`src/rtl/cpu_dma_req_sched.sv`:
```
// Round-robin scheduler sharing one DMA channel between peripheral requesters.
// Grants one requester at a time, then pulses its clear and holds it off.
module cpu_dma_req_sched #(
  parameter int NUM_REQ = 4,
  parameter int SEL_W   = 2,
  parameter int HOLDOFF = 2,
  parameter int TIMEOUT = 1023
) (
  input  logic               i_clk,
  input  logic               i_rst,
  input  logic [NUM_REQ-1:0] i_sreq,
  input  logic [NUM_REQ-1:0] i_breq,
  input  logic [NUM_REQ-1:0] i_req_en,
  output logic [NUM_REQ-1:0] o_dmaclr,
  output logic               o_dma_req,
  output logic [SEL_W-1:0]   o_dma_sel,
  output logic               o_dma_burst,
  input  logic               i_dma_ack,
  input  logic               i_dma_done,
  output logic               o_busy,
  output logic               o_timeout,
  input  logic               i_timeout_clr
);

  typedef enum logic [1:0] {
    IDLE,
    REQ,
    XFER,
    CLR
  } state_t;

  state_t state;
  state_t state_nx;

  logic [SEL_W-1:0]   ptr;
  logic [SEL_W-1:0]   sel;
  logic [SEL_W-1:0]   grant;
  logic               burst;
  logic               found;
  logic [NUM_REQ-1:0] elig;
  logic [NUM_REQ-1:0] mask;
  logic [NUM_REQ-1:0] sel_oh;
  logic [3:0]         hcnt;
  logic [15:0]        tcnt;
  logic               tmo_hit;
  logic               tmo_set;

  logic [NUM_REQ-1:0] clr_nx;
  logic               req_nx;
  logic               busy_nx;

  assign elig    = (i_sreq | i_breq) & i_req_en & ~mask;
  assign sel_oh  = NUM_REQ'(1) << sel;
  assign tmo_hit = (state == XFER) && (tcnt == 16'(TIMEOUT));
  assign tmo_set = (state == XFER) && !i_dma_done
                && (tcnt == 16'(TIMEOUT - 1));

  // Search starts one past the last grant and wraps.
  always_comb begin
    int idx;
    idx   = 0;
    found = 1'b0;
    grant = ptr;
    for (int k = 1; k <= NUM_REQ; k++) begin
      idx = (int'(ptr) + k) % NUM_REQ;
      if (!found && elig[SEL_W'(idx)]) begin
        found = 1'b1;
        grant = SEL_W'(idx);
      end
    end
  end

  always_comb begin
    state_nx = state;
    unique case (state)
      IDLE: if (found) state_nx = REQ;
      REQ: begin
        if (i_dma_ack)
          state_nx = i_dma_done ? CLR : XFER;
      end
      XFER: begin
        if (i_dma_done || tmo_hit)
          state_nx = CLR;
      end
      CLR:     state_nx = IDLE;
      default: state_nx = IDLE;
    endcase
  end

  always_comb begin
    clr_nx  = '0;
    req_nx  = 1'b0;
    busy_nx = 1'b1;
    unique case (1'b1)
      (state_nx == IDLE): busy_nx = 1'b0;
      (state_nx == REQ):  req_nx  = 1'b1;
      (state_nx == CLR):  clr_nx  = sel_oh;
      default:            busy_nx = 1'b1;
    endcase
  end

  always_ff @(posedge i_clk) begin
    if (i_rst) begin
      state     <= IDLE;
      ptr       <= SEL_W'(NUM_REQ - 1);
      sel       <= '0;
      burst     <= 1'b0;
      mask      <= '0;
      hcnt      <= '0;
      tcnt      <= '0;
      o_dmaclr  <= '0;
      o_dma_req <= 1'b0;
      o_busy    <= 1'b0;
      o_timeout <= 1'b0;
    end else begin
      state     <= state_nx;
      o_dmaclr  <= clr_nx;
      o_dma_req <= req_nx;
      o_busy    <= busy_nx;
      if (state == IDLE && found) begin
        sel   <= grant;
        ptr   <= grant;
        burst <= i_breq[grant];
      end
      tcnt <= (state == XFER) ? tcnt + 16'd1 : '0;
      // Only the most recently served requester is held off.
      if (state == CLR) begin
        hcnt <= 4'(HOLDOFF);
        mask <= sel_oh;
      end else if (hcnt != '0) begin
        hcnt <= hcnt - 4'd1;
        if (hcnt == 4'd1)
          mask <= '0;
      end
      if (tmo_set)
        o_timeout <= 1'b1;
      else if (i_timeout_clr)
        o_timeout <= 1'b0;
    end
  end

  assign o_dma_sel   = sel;
  assign o_dma_burst = burst;

endmodule

```
`config.mk`:
```
export PLATFORM = asap7
export DESIGN_NAME = cpu_dma_req_sched
export DESIGN_NICKNAME = d
export VERILOG_FILES = /design/src/rtl/cpu_dma_req_sched.sv
export SDC_FILE = /design/constraint.sdc
export NUM_CORES = 1
export LEC_CHECK = 0
export BUFFER_PORTS_ARGS = -buffer_cell BUFx3_ASAP7_75t_R
export CAP_MARGIN = 20
export CORE_MARGIN = 1
export CORE_UTILIZATION = 30
export CORNER = TC
export DETAILED_ROUTE_END_ITERATION = 8
export GPL_ROUTABILITY_DRIVEN = 0
export SLEW_MARGIN = 20
export SYNTH_ARGS = -nofsm -noshare
export SYNTH_HDL_FRONTEND = slang
export SYNTH_SLANG_ARGS = --single-unit
```
`constraint.sdc`:
```
# times in ps, capacitances in fF
create_clock -name i_clk -period 310 [get_ports i_clk]
set_input_delay 93 -clock i_clk [delete_from_list [all_inputs] [get_ports i_clk]]
set_output_delay 93 -clock i_clk [all_outputs]
set_load 10 [all_outputs]
```
==> qor.txt, run 1 <==
Comb power frac -> 22.7%
Worst IR Drop VDD -> 2.131 mV
Vias -> 1795
Number of global-route vias before repair -> 1761
Post-CTS Setup Inserts -> 0
RSZ-0062 raised after global routing -> false
Place WS -> 8.544 ps
Final setup fails -> 0
Ys Warns -> 1
GRT overflow -> 0
Syn Inst Count -> 197
Crit start category -> flip-flop
Internal -> 219.1 µW
Library cells used by synthesis -> 24
CTS Sinks -> 38
Final period utilization -> 96.85%
Top cells by count, synth -> 38 x DFFHQNx1, 25 x AND3x1, 25 x INVx1, 15 x NOR2x1, 14 x NAND2x1
Antenna Nets Post-Route -> 0
Final nets -> 257
Setup CP Type -> reg -> reg
Crit path max fanout -> 2
1st-pass router iterations -> 4
Status -> finished, final reports clean
Syn_nets -> 214
Arr. time, crit path -> 343 ps
Max-cap viol count -> 0
GRT Overall Usage -> 4.534%
Slew @ Worst Pin -> 115.1 ps
I/O Buffers -> 26
Slew margin rel. -> 64.02%
Synth area leader -> DFFHQNx1
Sw frac -> 31.01%
Required time of the critical path -> 352 ps
Design Power -> 317.7 µW
# hold bufs at CTS -> 0
WL per Instance -> 1.440 µm
Setup crit end kind -> flip-flop
Sequential area share after synthesis -> 43.40%
Sw power -> 98.53 µW
Worst setup margin -> 9.755 ps
Vias per Instance -> 5.847
Flops & latches, synth -> 38
Synth top area cells -> DFFHQNx1 43%, AND3x1 8.6%, NOR2x1 5.1%, NAND2x1 4.8%, INVx1 4.3%
Crit-path slowest cell -> DFFHQNx1
Drt initial violations -> 63
Largest net degree at the start of global routing -> 17
WL final -> 442 µm
Skew final -> 4.907 ps
Reg power frac -> 51.6%
Slew Limit Fails -> 0
Fmax -> 3.331 GHz
Fill cells -> 404
Layout cell share with drive strength beyond 1 -> 34.85%
Die footprint -> 126.0 µm²
Top-count cell post-synth -> DFFHQNx1
Synth Cell Area -> 25.53 µm²
Syn avg cell area -> 0.1296 µm²
Initial Util -> 31.21%
Total negative setup slack -> 0 ps
Slowest cell delay on critical path -> 58 ps
Max Root-Sink Buffers -> 2
Core box area -> 81.79 µm²
N_diodes -> 0
Ys flop type -> DFFHQNx1
Final Hold Viols -> 0
Hold Path Class -> in -> reg
Async S/R FF share, synth -> 0%
Width of the die -> 11.22 µm
Crit path time final -> 300.2 ps
Layout area overhead -> 22.84%
Clock root cell -> BUFx2
Site Rows -> 33
Vert. Die Dim -> 11.22 µm
CTS tree -> done
Skew-Pair Late Insertion Delay -> 54 ps
Post_cts resized -> 0
Num CTS Buffers -> 5
Yosys top cell area share -> 43.40%
DPL Wire Length -> 329.6 µm
Critical Path Most Common Cell -> OR4x1
Pwr dens -> 10130 mW/mm²
Clock transition at path regs -> 36 ps
# IOs -> 27
Remaining routing DRC violations -> 0
CP cell instances -> OR5x1 -> OR4x1 -> OR3x1 -> OR4x1 -> XOR2x2 -> AND2x4
LEAKAGE -> 28.48 nW
H-tree depth -> 2
First-pass GRT wire length -> 743 µm
Clock Power Share -> 25.7%
## routing by layer
metal  vias up  GRT usage (%)  routed length (µm)
M7           -              0                   0
M6           0              0                   0
M5           0          1.743                  16
M4          21          1.614                  28
M3          60          8.788                 210
M2         951          9.997                 187
M1         763              -                   -
## sequential cells by signal (all words and copies together), names as in the netlist, 2 cells and up
name,flops
tcnt,16
hcnt,4
mask,4
o_dmaclr,4
o_dma_sel,2
ptr,2
state,2
## logic make-up (layout without fill, tap and decap cells)
kind of cell,count (synthesis),in the layout,synth area share [%]
and+or+nand+nor,89,89,32.32
DFF,38,38,43.40
xor gates and xnor gates,4,4,2.513
buffers and inverters,28,72,5.140
AOI/OAI and AO/OA,38,38,16.62
## critical path, delay by kind of cell, from the launching register on
| family | cells | cell delay, ps |
|---|---|---|
| DFF | 1 | 58 |
| and+or+nand+nor | 5 | 193 |
| xor gates and xnor gates | 1 | 38 |
## stage by stage
step	instance area, µm²	util (%)	hold slack, ps	std cells
floorplan	25.53	-	62.88	197
global placement	30.65	37.47	65.64	299
detailed placement	30.65	37.47	67.40	299
CTS	31.36	38.34	56.70	307
global route	31.36	38.34	55.35	307
finish	31.36	38.34	57.29	307
## cell usage in the layout, fill, tap and decap left out, drive strengths merged
master	n
AND2	8
AND3	25
AND4	2
AND5	1
AO21	10
AO222	1
AOI21	3
AOI211	2
BUF	47
DFFHQN	38
INV	25
NAND2	14
NOR2	15
NOR3	3
OA21	9
OA211	7
OA33	2
OAI21	4
OR2	6
OR3	8
OR4	5
OR5	2
XOR2	4
## area by class of cell
| class | instances | area (µm²) | area share, % |
|---|---|---|---|
| multi-input combinational | 131 | 13.14 | 41.89 |
| sequential | 38 | 11.08 | 35.33 |
| timing repair buffer | 39 | 3.412 | 10.88 |
| tap | 66 | 1.925 | 6.137 |
| inverter | 25 | 1.094 | 3.487 |
| clock buffer | 8 | 0.7144 | 2.278 |
## power groups by stage
stage,registers [mW],logic (mW),clock network [mW]
final,0.164,0.0722,0.0816
after global routing,0.165,0.0751,0.0862
after CTS,0.164,0.0726,0.0825
after detailed placement,0.170,0.0723,0
after global placement,0.171,0.0722,0
after floorplan,0.168,0.0569,0
## path summary, 6_finish.rpt
check	startpoint	endpoint	slack, ps	depth (start not counted)
worst min register to register	hcnt[3]	hcnt[3]	66	2
worst max-delay path	tcnt[0]	tcnt[15]	10	6
worst min-delay path	i_timeout_clr	o_timeout	57	3
worst max register to register	tcnt[0]	tcnt[15]	10	6
Note: power is estimated with default switching activity, not from simulation.
==> run 2, diff against run 1 <==
Settings changed: REMOVE_ABC_BUFFERS set to 1.
==> run 2 against run 1 <==
  * Count of clock-buffer cells in the layout down 2
  * Sequential power about the same
  * Core utilization up 0.21 points
  * Via count up 2.1%
  * Highest routed layer unchanged
  * Register-to-register slack worse by 2 ps
  * Flip-flop and latch count unchanged
  * Critical path type unchanged
==> qor.txt, run 2 (same netlist as run 1, synthesis figures left out) <==
Setup crit end kind -> flip-flop
Vias -> 1833 (+2.1%)
Max reg flops -> 16 (unchanged)
Vias per Instance -> 5.913 (+1.1%)
Antenna Nets Post-Route -> 0 (unchanged)
DPL Wire Length -> 347.5 µm (+5.4%)
GRT overflow -> 0 (unchanged)
Final Hold Viols -> 0 (unchanged)
I/O Buffers -> 26 (unchanged)
Site Rows -> 33 (unchanged)
Total negative setup slack -> 0 ps (unchanged)
Num CTS Buffers -> 5 (unchanged)
Skew-Pair Late Insertion Delay -> 54 ps (about the same)
Crit path max fanout -> 2 (unchanged)
Remaining routing DRC violations -> 0 (unchanged)
Number of global-route vias before repair -> 1674 (-4.9%)
Max Root-Sink Buffers -> 2 (unchanged)
Commonest non-fill, non-tap cells in the layout -> 42 x BUFx3, 38 x DFFHQNx1, 25 x INVx1, 25 x AND3x1, 15 x NOR2x1
Setup CP Type -> reg -> reg
Register area -> 11.08 µm² (unchanged)
Fill cells -> 423 (+4.7%)
Slew margin rel. -> 63.35% (-0.67 points)
Max-cap viol count -> 0 (unchanged)
Crit start category -> flip-flop
Slew @ Worst Pin -> 117.3 ps (+2.138 ps)
# hold bufs at CTS -> 0 (unchanged)
Final nets -> 260 (+1.2%)
1st-pass router iterations -> 2 (-2)
Area occupied by multi-input gates -> 13.14 µm² (unchanged)
Skew final -> 5.376 ps (+0.4694 ps)
Pwr dens -> 9895 mW/mm² (-2.3%)
CTS tree -> done
WL final -> 454 µm (+2.7%)
Arr. time, crit path -> 345 ps (+3 ps)
Slowest cell delay on critical path -> 59 ps (about the same)
Final Util -> 38.56% (+0.21 points)
Setup slack, reg-to-reg -> 7 ps (-2 ps)
LEAKAGE -> 28.78 nW (+1.0%)
Crit-path slowest cell -> DFFHQNx1
Hold Path Class -> in -> reg
N_diodes -> 0 (unchanged)
Commonest non-fill, non-tap cell in the layout -> BUFx3
# IOs -> 27 (unchanged)
Layout cell share with drive strength beyond 1 -> 35.66% (+0.80 points)
Drt initial violations -> 30 (-52%)
GRT Overall Usage -> 4.591% (+0.057 points)
H-tree depth -> 2 (unchanged)
Worst IR Drop VDD -> 1.879 mV (-12%)
Core box area -> 81.79 µm² (unchanged)
Final period utilization -> 97.65% (+0.80 points)
Layout area overhead -> 23.53%
Fmax -> 3.303 GHz (-0.82%)
Clock root cell -> BUFx2
Slew Limit Fails -> 0 (unchanged)
Vert. Die Dim -> 11.22 µm (unchanged)
Largest net degree at the start of global routing -> 17 (unchanged)
Crit path time final -> 302.7 ps (+2.471 ps)
Initial Util -> 31.21% (unchanged)
Clock transition at path regs -> 37 ps (about the same)
Most flop-heavy register -> tcnt
Die footprint -> 126.0 µm² (unchanged)
First-pass GRT wire length -> 746 µm (+0.40%)
Status -> finished, final reports clean
CTS Sinks -> 38 (unchanged)
Required time of the critical path -> 352 ps (about the same)
WL per Instance -> 1.465 µm (+1.7%)
Width of the die -> 11.22 µm (unchanged)
Final setup fails -> 0 (unchanged)
CP cell instances -> OR5x1 -> OR4x1 -> OR3x1 -> OR4x1 -> XOR2x2 -> AND2x4
Critical Path Most Common Cell -> OR4x1
run 2: metal layers:
metal / vias up / track usage (%) / routed length (µm)
M1: 769 / - / -
M2: 972 / 10.38 / 198
M3: 79 / 8.640 / 206
M4: 13 / 1.808 / 38
M5: 0 / 1.642 / 12
M6: 0 / 0 / 0
M7: - / 0 / 0
run 2: final cells by class:
class | count | share of cell area, %
Tap cell | 66 | 6.103
Sequential cell | 38 | 35.14
Clock inverter | 2 | 0.4623
Clock buffer | 6 | 1.526
Inverter | 25 | 3.467
Multi-Input combinational cell | 131 | 41.66
Timing Repair Buffer | 42 | 11.65
run 2: worst paths after layout:
kind	from	to	cells after the start
max	tcnt[0]	tcnt[15]	6
min	i_timeout_clr	o_timeout	3
max reg2reg	tcnt[0]	tcnt[15]	6
min reg2reg	hcnt[3]	hcnt[3]	2
run 2: where the power goes:
part | internal, mW | total, mW | switching, mW
Combinational | 0.0311 | 0.0739 | 0.0428
Clock | 0.0250 | 0.0745 | 0.0495
Sequential | 0.155 | 0.164 | 0.00838
run 2: metrics by stage:
step | hold WS (ps) | area [µm²] | power (mW) | cells | setup slack [ps]
2_1_floorplan | 62.76 | 25.31 | 0.2233 | 194 | -27.78
3_5_place_dp | 64.59 | 30.82 | 0.2445 | 301 | 8.937
6_report | 58.21 | 31.54 | 0.3121 | 310 | 7.284
3_3_place_gp | 64.73 | 30.82 | 0.2443 | 301 | 9.985
4_1_cts | 55.86 | 31.45 | 0.3144 | 309 | 5.331
5_1_grt | 54.54 | 31.54 | 0.3213 | 310 | -0.06015
run 2: what timing repair did:
item	in CTS	in global routing
setup endpoints to repair	0	2
gates resized for setup	0	0
setup buffers	0	1
run 2: critical path: cells and delay by family, from the launching register on:
kind,cells,cell delay [ps]
xor gates and xnor gates,1,37
DFF,1,59
and+or+nand+nor,5,195
==> run 3, diff against run 2 <==
Settings changed: RECOVER_POWER set to 100.
==> run 3 against run 2 <==
  * First-iteration DRC count did not move
  * Worst hold slack about the same
  * Count of clock-buffer cells in the layout stayed put
  * Flip-flop and latch count is the same
  * Die area stayed put
  * Combinational power fell by 2.8%
  * Core utilization decreased by 0.25 points
  * Total power decreased by 0.70%
  * Global-route usage stayed put
  * Largest power group unchanged
==> qor.txt, run 3 (same netlist as run 1, synthesis figures left out) <==
Setup CP Type -> reg -> reg
Arr. time, crit path -> 344 ps (about the same)
Layout cell share with drive strength beyond 1 -> 35.66% (unchanged)
Clock transition at path regs -> 37 ps (about the same)
Post_cts resized -> 0 (unchanged)
Die footprint -> 126.0 µm² (unchanged)
First-pass GRT wire length -> 746 µm (unchanged)
Largest net degree at the start of global routing -> 17 (unchanged)
# hold bufs at CTS -> 0 (unchanged)
Post-CTS Setup Inserts -> 0 (unchanged)
Total negative setup slack -> 0 ps (unchanged)
GRT Overall Usage -> 4.591% (unchanged)
Setup crit end kind -> flip-flop
Crit start category -> flip-flop
Remaining routing DRC violations -> 0 (unchanged)
Most flop-heavy register -> tcnt
Fmax -> 3.318 GHz (+0.43%)
Max-cap viol count -> 0 (unchanged)
Final setup fails -> 0 (unchanged)
Final nets -> 260 (unchanged)
Cells after DPL -> 301 (unchanged)
DPL Wire Length -> 347.5 µm (unchanged)
CTS Sinks -> 38 (unchanged)
Pwr dens -> 9890 mW/mm² (about the same)
WL per Instance -> 1.465 µm (unchanged)
Commonest non-fill, non-tap cell in the layout -> DFFHQNx1
Core box area -> 81.79 µm² (unchanged)
# IOs -> 27 (unchanged)
Slew margin rel. -> 63.35% (about the same)
Hold Path Class -> in -> reg
Antenna Nets Post-Route -> 0 (unchanged)
Final Util -> 38.31% (-0.25 points)
Skew-Pair Late Insertion Delay -> 54 ps (about the same)
Worst IR Drop VDD -> 1.856 mV (-1.3%)
RSZ-0062 raised after global routing -> false
Max Root-Sink Buffers -> 2 (unchanged)
Vias -> 1833 (unchanged)
Initial Util -> 31.21% (unchanged)
Final std cells w/o fill -> 310 (unchanged)
N_diodes -> 0 (unchanged)
Width of the die -> 11.22 µm (unchanged)
CTS tree -> done
1st-pass router iterations -> 2 (unchanged)
Drt initial violations -> 30 (unchanged)
Final Hold Viols -> 0 (unchanged)
Final period utilization -> 97.24% (-0.41 points)
Hold slack -> 58.18 ps (-0.02920 ps)
Crit path time final -> 301.4 ps (-1.284 ps)
Skew final -> 5.429 ps (+0.05281 ps)
Slew @ Worst Pin -> 117.3 ps (-0.001465 ps)
Vias per Instance -> 5.913 (unchanged)
Site Rows -> 33 (unchanged)
Design Power -> 309.9 µW (-0.70%)
H-tree depth -> 2 (unchanged)
Number of global-route vias before repair -> 1674 (unchanged)
GRT overflow -> 0 (unchanged)
Num CTS Buffers -> 5 (unchanged)
Max reg flops -> 16 (unchanged)
Required time of the critical path -> 352 ps (about the same)
Clock root cell -> BUFx2
I/O Buffers -> 26 (unchanged)
WL final -> 454 µm (unchanged)
Vert. Die Dim -> 11.22 µm (unchanged)
LEAKAGE -> 28.00 nW (-2.7%)
Commonest non-fill, non-tap cells in the layout -> 38 x DFFHQNx1, 28 x BUFx3, 25 x INVx1, 25 x AND3x1, 19 x BUFx2
Layout area overhead -> 22.73%
Crit path max fanout -> 2 (unchanged)
Slew Limit Fails -> 0 (unchanged)
Status -> finished, final reports clean
[run 3: cell types whose count changed in the layout (fill, tap and decap cells not counted)]
cell,delta
BUFx2,+14
BUFx3,-14
[run 3: path summary, 6_finish.rpt]
kind	slack, ps	from	depth (start not counted)	to
min reg2reg	63	hcnt[3]	2	hcnt[3]
min	58	i_timeout_clr	3	o_timeout
max	9	tcnt[0]	6	tcnt[15]
max reg2reg	9	tcnt[0]	6	tcnt[15]
[run 3: stage by stage]
stage,setup WS (ps),area [µm²]
2_1_floorplan,-27.78,25.31
3_3_place_gp,9.985,30.82
6_report,8.568,31.33
4_1_cts,5.331,31.45
5_1_grt,1.179,31.33
3_5_place_dp,8.937,30.82
[run 3: metal layers]
metal / up-vias / wire (µm) / track usage [%] / part of all wire [%]
M7: - / 0 / 0 / 0
M6: 0 / 0 / 0 / 0
M5: 0 / 12 / 1.642 / 2.6
M4: 13 / 39 / 1.808 / 8.6
M3: 81 / 204 / 8.640 / 45
M2: 970 / 197 / 10.38 / 43
M1: 769 / - / - / -
[run 3: area by class of cell]
class | count | area [µm²]
clock buffer | 6 | 0.4811
clock inverter | 2 | 0.1458
fill | 417 | 50.46
inverter | 25 | 1.094
multi-input combinational | 131 | 13.14
sequential | 38 | 11.08
tap | 66 | 1.925
timing repair buffer | 42 | 3.470
[run 3: worst max-delay path: stages, from the launching register on]
cell and delay, ps:
DFFHQNx1 59, OR5x1 55, OR4x1 43, OR3x1 34, OR4x1 44, XOR2x2 37, AND2x4 18
[run 3: where the power goes]
part           internal (mW)  switching, mW  total [mW]
Combinational         0.0292         0.0426      0.0718
Clock                 0.0250         0.0495      0.0745
Sequential             0.155        0.00839       0.164
Total                  0.209          0.100       0.310
